$ cat config.mk
export PLATFORM = ihp-sg13g2
export DESIGN_NAME = accel_dispatch_controller
export DESIGN_NICKNAME = d
export VERILOG_FILES = /design/src/rtl/accel_pkg.sv /design/src/rtl/accel_dispatch_controller.sv
export SDC_FILE = /design/constraint.sdc
export NUM_CORES = 1
export LEC_CHECK = 0
export BUFFER_PORTS_ARGS = -buffer_cell sg13g2_buf_2
export CAP_MARGIN = 40
export CORE_MARGIN = 20
export CORE_UTILIZATION = 55
export CTS_CLUSTER_SIZE = 7
export DETAILED_ROUTE_END_ITERATION = 8
export PLACE_DENSITY = 0.82
export SLEW_MARGIN = 5
export SYNTH_ARGS = -nofsm -noshare
export SYNTH_HDL_FRONTEND = slang
export SYNTH_SLANG_ARGS = --single-unit
$ cat constraint.sdc
create_clock -name clk -period 12 [get_ports clk]
set_clock_uncertainty 0.15 [all_clocks]
set_input_delay 1.8 -clock clk [delete_from_list [all_inputs] [get_ports clk]]
set_output_delay 1.8 -clock clk [all_outputs]
set_load 0.1 [all_outputs]
$ cat src/rtl/accel_pkg.sv
// Shared types and constants for the accelerator dispatch controller:
// FSM states, response status codes and accelerator selectors.
package accel_pkg;

   typedef enum logic [2:0] {
      ST_IDLE,
      ST_LOAD,
      ST_ISSUE,
      ST_WAIT,
      ST_STORE,
      ST_RESP
   } state_t;

   typedef enum logic [1:0] {
      STAT_OK      = 2'b00,
      STAT_ACC_ERR = 2'b01,
      STAT_TIMEOUT = 2'b10,
      STAT_ILL_SEL = 2'b11
   } status_t;

   typedef enum logic [1:0] {
      SEL_CRYPTO  = 2'd0,
      SEL_DSP     = 2'd1,
      SEL_AI      = 2'd2,
      SEL_ILLEGAL = 2'd3
   } sel_t;

   // Bytes per operand block (data, parameters and result are all 16 bytes).
   localparam int NBYTES = 16;

endpackage

$ cat src/rtl/accel_dispatch_controller.sv
// Accepts a command, gathers data/parameter bytes from memory, runs one accelerator
// operation, optionally writes the result back (or keeps it for a fused follow-up), then responds.
module accel_dispatch_controller
   import accel_pkg::*;
#(
   parameter int TIMEOUT = 255,
   parameter int ADDR_W  = 8
) (
   input  logic              clk,
   input  logic              rst,
   input  logic              cmd_valid,
   output logic              cmd_ready,
   input  logic [1:0]        cmd_sel,
   input  logic [7:0]        cmd_op,
   input  logic              cmd_fuse,
   input  logic [ADDR_W-1:0] cmd_src,
   input  logic [ADDR_W-1:0] cmd_prm,
   input  logic [ADDR_W-1:0] cmd_dst,
   output logic              mem_req,
   output logic              mem_we,
   output logic [ADDR_W-1:0] mem_addr,
   output logic [7:0]        mem_wdata,
   input  logic [7:0]        mem_rdata,
   output logic [1:0]        acc_sel,
   output logic [7:0]        acc_op,
   output logic              acc_enable,
   output logic              acc_fusion,
   output logic [127:0]      acc_data,
   output logic [127:0]      acc_param,
   input  logic [127:0]      acc_result,
   input  logic              acc_done,
   input  logic              acc_error,
   output logic              resp_valid,
   input  logic              resp_ready,
   output logic [1:0]        resp_status
);

   localparam int TCW = $clog2(TIMEOUT + 1);
   localparam logic [TCW-1:0] TIMEOUT_V = TCW'(TIMEOUT);
   localparam logic [4:0] LAST_SLOT = 5'(2 * NBYTES - 1);

   state_t            state, state_nxt;
   sel_t              sel_q;
   logic [7:0]        op_q;
   logic              fuse_q;
   logic [ADDR_W-1:0] src_q, prm_q, dst_q;
   logic [127:0]      data_buf, prm_buf, res_buf;
   logic              res_vld;
   status_t           status_q;
   logic [5:0]        idx;
   logic [TCW-1:0]    tcnt;
   logic [TCW-1:0]    tcnt_inc;
   logic              timed_out;
   logic              issuing;
   logic              last_cap;
   logic              accept;
   logic              skip_data;

   // Read slot being returned this cycle: 0..15 data bytes, 16..31 parameter bytes.
   logic              rd_vld_p1;
   logic [4:0]        rd_slot_p1;

   assign accept    = (state == ST_IDLE) && cmd_valid;
   assign skip_data = cmd_fuse && res_vld;
   assign issuing   = (state == ST_LOAD) && !idx[5];
   assign last_cap  = rd_vld_p1 && (rd_slot_p1 == LAST_SLOT);
   assign tcnt_inc  = tcnt + 1'b1;
   assign timed_out = (tcnt_inc == TIMEOUT_V);

   assign acc_sel    = sel_q;
   assign acc_op     = op_q;
   assign acc_fusion = fuse_q;
   assign acc_data   = data_buf;
   assign acc_param  = prm_buf;

   always_ff @(posedge clk or posedge rst) begin
      if (rst) state <= ST_IDLE;
      else     state <= state_nxt;
   end

   always_comb begin
      state_nxt   = state;
      cmd_ready   = 1'b0;
      mem_req     = 1'b0;
      mem_we      = 1'b0;
      mem_addr    = '0;
      mem_wdata   = '0;
      acc_enable  = 1'b0;
      resp_valid  = 1'b0;
      resp_status = 2'b00;
      case (state)
         ST_IDLE: begin
            cmd_ready = 1'b1;
            if (cmd_valid) state_nxt = (cmd_sel == SEL_ILLEGAL) ? ST_RESP : ST_LOAD;
         end
         ST_LOAD: begin
            if (issuing) begin
               mem_req  = 1'b1;
               mem_addr = idx[4] ? (prm_q + ADDR_W'(idx[3:0])) : (src_q + ADDR_W'(idx[3:0]));
            end
            if (last_cap) state_nxt = ST_ISSUE;
         end
         ST_ISSUE: begin
            acc_enable = 1'b1;
            state_nxt  = ST_WAIT;
         end
         ST_WAIT: begin
            acc_enable = 1'b1;
            // Error outranks done, and a done in the final window cycle outranks the timeout.
            if (acc_error)      state_nxt = ST_RESP;
            else if (acc_done)  state_nxt = fuse_q ? ST_RESP : ST_STORE;
            else if (timed_out) state_nxt = ST_RESP;
         end
         ST_STORE: begin
            mem_req   = 1'b1;
            mem_we    = 1'b1;
            mem_addr  = dst_q + ADDR_W'(idx[3:0]);
            mem_wdata = res_buf[{idx[3:0], 3'b000} +: 8];
            if (idx[3:0] == 4'hF) state_nxt = ST_RESP;
         end
         ST_RESP: begin
            resp_valid  = 1'b1;
            resp_status = status_q;
            if (resp_ready) state_nxt = ST_IDLE;
         end
         default: state_nxt = ST_IDLE;
      endcase
   end

   always_ff @(posedge clk or posedge rst) begin
      if (rst) begin
         sel_q      <= SEL_CRYPTO;
         op_q       <= '0;
         fuse_q     <= 1'b0;
         src_q      <= '0;
         prm_q      <= '0;
         dst_q      <= '0;
         data_buf   <= '0;
         prm_buf    <= '0;
         res_buf    <= '0;
         res_vld    <= 1'b0;
         status_q   <= STAT_OK;
         idx        <= '0;
         tcnt       <= '0;
         rd_vld_p1  <= 1'b0;
         rd_slot_p1 <= '0;
      end else begin
         // ---- read-return stage: address issued last cycle, byte arrives now ----
         rd_vld_p1  <= issuing;
         rd_slot_p1 <= idx[4:0];
         case (state)
            ST_IDLE: begin
               if (accept) begin
                  sel_q    <= sel_t'(cmd_sel);
                  op_q     <= cmd_op;
                  fuse_q   <= cmd_fuse;
                  src_q    <= cmd_src;
                  prm_q    <= cmd_prm;
                  dst_q    <= cmd_dst;
                  idx      <= skip_data ? 6'd16 : 6'd0;
                  status_q <= (cmd_sel == SEL_ILLEGAL) ? STAT_ILL_SEL : STAT_OK;
                  if (skip_data) data_buf <= res_buf;
                  if (cmd_sel == SEL_ILLEGAL) res_vld <= 1'b0;
               end
            end
            ST_LOAD: begin
               if (issuing) idx <= idx + 1'b1;
               if (rd_vld_p1) begin
                  if (rd_slot_p1[4]) prm_buf[{rd_slot_p1[3:0], 3'b000} +: 8]  <= mem_rdata;
                  else               data_buf[{rd_slot_p1[3:0], 3'b000} +: 8] <= mem_rdata;
               end
            end
            ST_ISSUE: tcnt <= '0;
            ST_WAIT: begin
               tcnt <= tcnt_inc;
               if (acc_error) begin
                  status_q <= STAT_ACC_ERR;
                  res_vld  <= 1'b0;
               end else if (acc_done) begin
                  // Any successful result is chainable by the next fused command.
                  res_buf  <= acc_result;
                  res_vld  <= 1'b1;
                  status_q <= STAT_OK;
                  idx      <= '0;
               end else if (timed_out) begin
                  status_q <= STAT_TIMEOUT;
                  res_vld  <= 1'b0;
               end
            end
            ST_STORE: idx <= idx + 1'b1;
            default: ;
         endcase
      end
   end

endmodule

==> reports/qor.csv, run 1 <==
metric,value,unit
outcome,"complete, but fails checks",
violations,max-fanout violations,
ys_ff_latch,445,
end_kind,output pin,
worstPathRequired,10050,ps
maxSlewHeadroom,73.7,%
p_sw_share,34.7,%
p_leak,1710,nW
worstMarginPinSlew,660,ps
wl_metal3,46000,um
min_period,4650,ps
drc,0,
die_h,300,um
rsz0062_at_grt,false,
synth_top_area_share,58.8,%
path_class,in2out,
fmax,215,MHz
pwr-share-clk,22.3,%
synth_common_cells,"dfrbpq_1, mux2_1, nand2_1",
ant_nets,0,
ctsResizeCount,0,
layout-drive-gt1-share,24.3,%
hpwl,79200,um
seq_area,0.0218,mm2
synth.distinct_cells,38,
dr.pass1.iters,5,
die_w,300,um
cp_data_arrival_time,2700,ps
wire_per_inst,43.3,um
fin_tns_setup,0,ps
maxSlewViolCount,0,
core_area,0.0656,mm2
wl_metal4,6760,um
grt_pass1_wl,141000,um
syn_nets,1906,
worstHoldStart,idx[4],
hp-class,reg2reg,
design_area,0.0447,mm2
final_nets,2492,
synth.area.top_cells,"dfrbpq_1, mux2_1, o21ai_1, mux4_1, a21oi_1",
grt_pass1_vias,16200,
io_pins,467,
place_congestion,0.615,
start_util,56.5,%
ys.flop_type,dfrbpq_1,
setup_viol,0,
p_int,4.25,mW
numClockSinks,445,
finalCritPeriodShare,38.7,%
seqPwrFrac,44.8,%
metal2_length,47000,um
reg2reg_from,state[2],
power.switching,2.26,mW
clock-root-buffer,buf_8,
yosysTopAreaCell,dfrbpq_1,
area_growth,20.5,%
pwr-share-comb,32.9,%
finalHoldViolations,0,
power_density,146,mW/mm2
overflow,0,
synth_seq_area_share,58.8,%
critical_path.startpoint,acc_error,
rows,67,
grt_start_max_net_pins,17,
initialDrtViolationCount,1243,
start_kind,input port,
vdd_drop_max,1.54,mV
dieArea,0.0898,mm2
post_dp_cell_area,0.0410,mm2
dr.max_layer_used,Metal5,
portBuffers,466,
drv_cap,0,
drv_fanout,1,
fill_cells,2742,
clkLatencyLatePin,400,ps
well_tap_count,0,
synth.most_common_cell,dfrbpq_1,
postSynthAreaPerCell,21.4,um2
vias_per_cell,7.02,
power,6.52,mW
hold_buffers,0,
grt_util_all_layers,14.1,%
cts.path.max_buffers,3,
synth_cells,1729,
dr_total_vias,16300,
routed_wl,100000,um
cts_tree,done,
ys.warnings.count,1,
multiInputGateArea,0.0133,mm2
clkTransAtPathRegs,20,ps
cts-buffers-inserted,81,
n_antenna_cell,0,
antenna_found_initial,0,
cts_setup_buffers,0,
cts_max_level,4,
netlist_area,0.0371,mm2
path_max_fanout,4,
## power by group through the flow
stage          Sequential [mW]  Clock, mW  Combinational, mW
6_report                  2.92       1.45               2.15
5_1_grt                   2.95       1.50               2.25
4_1_cts                   2.91       1.44               2.13
3_5_place_dp              2.92          0               2.11
3_3_place_gp              2.91          0               2.07
2_1_floorplan             3.56          0               1.01
## metrics by stage
stage	util, %	setup slack (ps)	std cells	hold slack, ps
6_report	68.0	7350	2314	116
5_1_grt	68.0	7320	2314	133
4_1_cts	68.0	7370	2314	118
3_5_place_dp	62.4	7390	2232	111
3_3_place_gp	62.4	7400	2232	101
2_1_floorplan	-	2360	1729	41.1
## cell usage in the layout (no fill, tap or decap), types with 14 or more instances in the layout
cell      count
a22oi_1      45
dfrbpq_1    445
buf_2       466
xnor2_1      15
a21oi_1     143
nand3_1      14
nor2_1       79
buf_16       80
and2_1       32
mux4_1       40
buf_1       218
nand2b_1     18
nand2_1     175
inv_1        20
mux2_1      263
o21ai_1     173
## flip-flops by register name, summed over array words and instances, names as in the netlist, 2 cells and up
| name | flops |
|---|---|
| acc_op | 8 |
| status_q | 2 |
| rd_slot_p1 | 5 |
| state | 3 |
| res_buf | 128 |
| acc_data | 128 |
| dst_q | 8 |
| acc_sel | 2 |
| tcnt | 8 |
| acc_param | 128 |
| prm_q | 8 |
| idx | 6 |
| src_q | 8 |
## layer usage
metal / global-route usage [%] / vias up
Metal5: 0.203 / -
Metal4: 1.76 / 36
Metal1: - / 7621
Metal2: 32.6 / 7850
Metal3: 23.1 / 746
## kinds of logic after synthesis
group / share of synthesized area, %
DFF: 58.8
and+or+nand+nor: 8.49
AOI/OAI and AO/OA: 9.65
muxes: 17.0
buffers and inverters: 5.46
xor gates and xnor gates: 0.626
## path summary, 6_finish.rpt
| check | cells after the start | endpoint | slack (ps) |
|---|---|---|---|
| min | 0 | rd_slot_p1[4] | 120 |
| min in group asynchronous | 3 | acc_data[76] | 1770 |
| max | 6 | mem_req | 7350 |
| min reg2reg | 0 | rd_slot_p1[4] | 120 |
| max in group asynchronous | 8 | acc_param[116] | 8560 |
| max reg2reg | 13 | acc_data[52] | 9140 |
## worst max-delay path, stage by stage
cell and delay [ps]:
buf_2 80, nand3b_1 120, a21oi_1 100, a22oi_1 170, nor2_2 170, buf_2 260
## area by class of cell
cell class	instances	area share, %
Sequential cell	445	48.8
Multi-Input combinational cell	1081	29.7
Timing Repair Buffer	684	13.0
Clock buffer	82	8.23
Inverter	22	0.284
Note: power is estimated with default switching activity, not from simulation.
==> run 2, diff against run 1 <==
- CORE_UTILIZATION: 55 -> 50
- PLACE_DENSITY: 0.82 -> 0.79
- clock period: 12 -> 3.74 ns (I/O delays scaled with it)
==> run 2 against run 1 <==
Effect of this change: the run still ends with max-fanout violations unresolved; combinational power rose to 3.2 times the previous value; register-to-register slack worse by 7900 ps; non-clock buffer count rose by 5; worst setup slack got worse by 6600 ps; via count up 1.7%; final area grew 0.10%; power grew to 3.2 times the previous value; highest routed layer unchanged.
==> reports/qor.csv, run 2 (synthesized netlist as in run 1, its figures left out) <==
metric,value,unit,change
worstMarginPinSlew,789,ps,+129 ps
die_w,312,um,+4.2%
grt_pass1_wl,145000,um,+2.8%
ant_nets,0,,unchanged
start_kind,flop,,
grt_util_all_layers,13.4,%,-0.73 points
path_cells,buf_2 -> buf_1 -> mux4_1 -> mux4_1 -> and2_1 -> buf_2,,
cts_max_level,4,,unchanged
p_int,13.7,mW,+220%
critical_path.startpoint,idx[0],,
violations,max-fanout violations,,
r2r_cells,8,,-5
maxSlewViolCount,0,,unchanged
end_kind,output pin,,
dr.pass1.iters,5,,unchanged
n_antenna_cell,0,,unchanged
cpPeakStageDelay,370,ps,+110 ps
hp-class,reg2reg,,
power,21.0,mW,+220%
place_ws,1200,ps,-6190 ps
power_density,470,mW/mm2,+220%
p_sw_share,34.9,%,+0.27 points
placed_cells,2237,,+0.22%
outcome,"complete, but fails checks",,
fin_cells,2319,,+0.22%
drc,0,,unchanged
drv_cap,0,,unchanged
layout_setup_ws,745,ps,-6610 ps
reg2reg_to,acc_data[74],,
well_tap_count,0,,unchanged
grt_pass1_vias,16400,,+1.2%
reg2reg_from,state[0],,
multiInputGateArea,0.0133,mm2,unchanged
power.switching,7.34,mW,+220%
cts_tree,done,,
pwr-share-comb,32.8,%,about the same
dr_total_vias,16500,,+1.7%
vdd_drop_max,7.07,mV,+360%
ctsResizeCount,0,,unchanged
seqPwrFrac,45.1,%,+0.3 points
routed_wl,104000,um,+3.2%
rows,71,,+6.0%
antenna_found_initial,0,,unchanged
fmax,334,MHz,
path_max_fanout,8,,+4
grt_start_max_net_pins,17,,unchanged
reg2reg_slack,1250,ps,-7890 ps
dieArea,0.0975,mm2,+8.6%
wire_per_inst,44.6,um,+3.0%
finalHoldViolations,0,,unchanged
cts-buffers-inserted,81,,unchanged
overflow,0,,unchanged
die_h,312,um,+4.2%
most-common-layout-cells,"buf_2, dfrbpq_1, mux2_1",,
place_congestion,0.618,,+0.39%
seq_area,0.0218,mm2,unchanged
clock-root-buffer,buf_8,,
final_common_cell,buf_2,,
cts_setup_buffers,0,,unchanged
clkLatencyLatePin,410,ps,about the same
io_pins,467,,unchanged
rsz0062_at_grt,false,,
finalCritPeriodShare,80.1,%,
fill_cells,3425,,+25%
clkTransAtPathRegs,20,ps,about the same
numClockSinks,445,,unchanged
setup_viol,0,,unchanged
area_growth,20.6,%,
fin_tns_setup,0,ps,unchanged
vias_per_cell,7.13,,+1.5%
p_leak,2130,nW,+25%
pwr-share-clk,22.1,%,-0.2 points
worstPathRequired,3030,ps,-7020 ps
cts.path.max_buffers,3,,unchanged
core_area,0.0729,mm2,+11%
portBuffers,466,,unchanged
hpwl,82200,um,+3.9%
slowest_stage,buf_1,,
final_nets,2497,,+0.20%
start_util,50.9,%,-5.6 points
cp_data_arrival_time,2280,ps,-420 ps
maxSlewHeadroom,68.5,%,-5.1 points
crit_path_end,mem_wdata[4],,
min_period,2990,ps,
path_class,reg2out,,
hold_buffers,0,,unchanged
layout-drive-gt1-share,24.4,%,+0.077 points
initialDrtViolationCount,1296,,+4.3%
drv_fanout,1,,unchanged
==> run 2: changes by cell type in the layout (fill, tap and decap cells not counted), sizes merged <==
cell,previous run,this run
buf,766,771
==> run 2: power groups by stage <==
| stage | sequential (mW) | combinational, mW | clock (mW) |
|---|---|---|---|
| finish | 9.46 | 6.88 | 4.65 |
| global route | 9.56 | 7.20 | 4.81 |
| CTS | 9.43 | 6.83 | 4.64 |
| detailed placement | 9.46 | 6.77 | 0 |
| global placement | 9.43 | 6.65 | 0 |
| floorplan | 11.3 | 3.23 | 0 |
==> run 2: worst min path at each step <==
| stage | start | slack, ps | endpoint | depth (start not counted) |
|---|---|---|---|---|
| 6_report | acc_data[122] | 130 | acc_data[122] | 2 |
| 5_1_grt | acc_result[56] | 120 | res_buf[56] | 2 |
| 4_1_cts | acc_result[56] | 130 | res_buf[56] | 2 |
| 2_1_floorplan | idx[2] | 40 | rd_slot_p1[2] | 0 |
| 3_5_place_dp | idx[4] | 120 | rd_slot_p1[4] | 0 |
| 3_3_place_gp | idx[4] | 120 | rd_slot_p1[4] | 0 |
==> run 2: area by class of cell <==
type                            count  share of cell area [%]
Sequential cell                   445                    48.8
Clock buffer                       82                    8.22
Inverter                           22                   0.296
Multi-Input combinational cell   1081                    29.6
Timing Repair Buffer              689                    13.1
==> run 2: stage by stage <==
stage	hold WS (ps)	util, %	instance area (um2)
after floorplan	41.1	-	37100
after global placement	119	56.3	41000
after detailed placement	124	56.3	41000
after CTS	126	61.3	44700
after global routing	119	61.3	44700
final	130	61.3	44700
==> run 2: metal layers <==
metal   vias to the layer above  GRT usage [%]  routed length, um
Metal1                     7632              -                  -
Metal2                     8026           31.9              49300
Metal3                      835           21.4              46400
Metal4                       35           1.38               7400
Metal5                        -          0.161                522
==> run 2: worst max-delay path, delay by kind of cell (launching register included) <==
family | cells | cell delay (ps)
buf+inv | 3 | 830
mux | 2 | 550
flops | 1 | 360
simple gates | 1 | 130
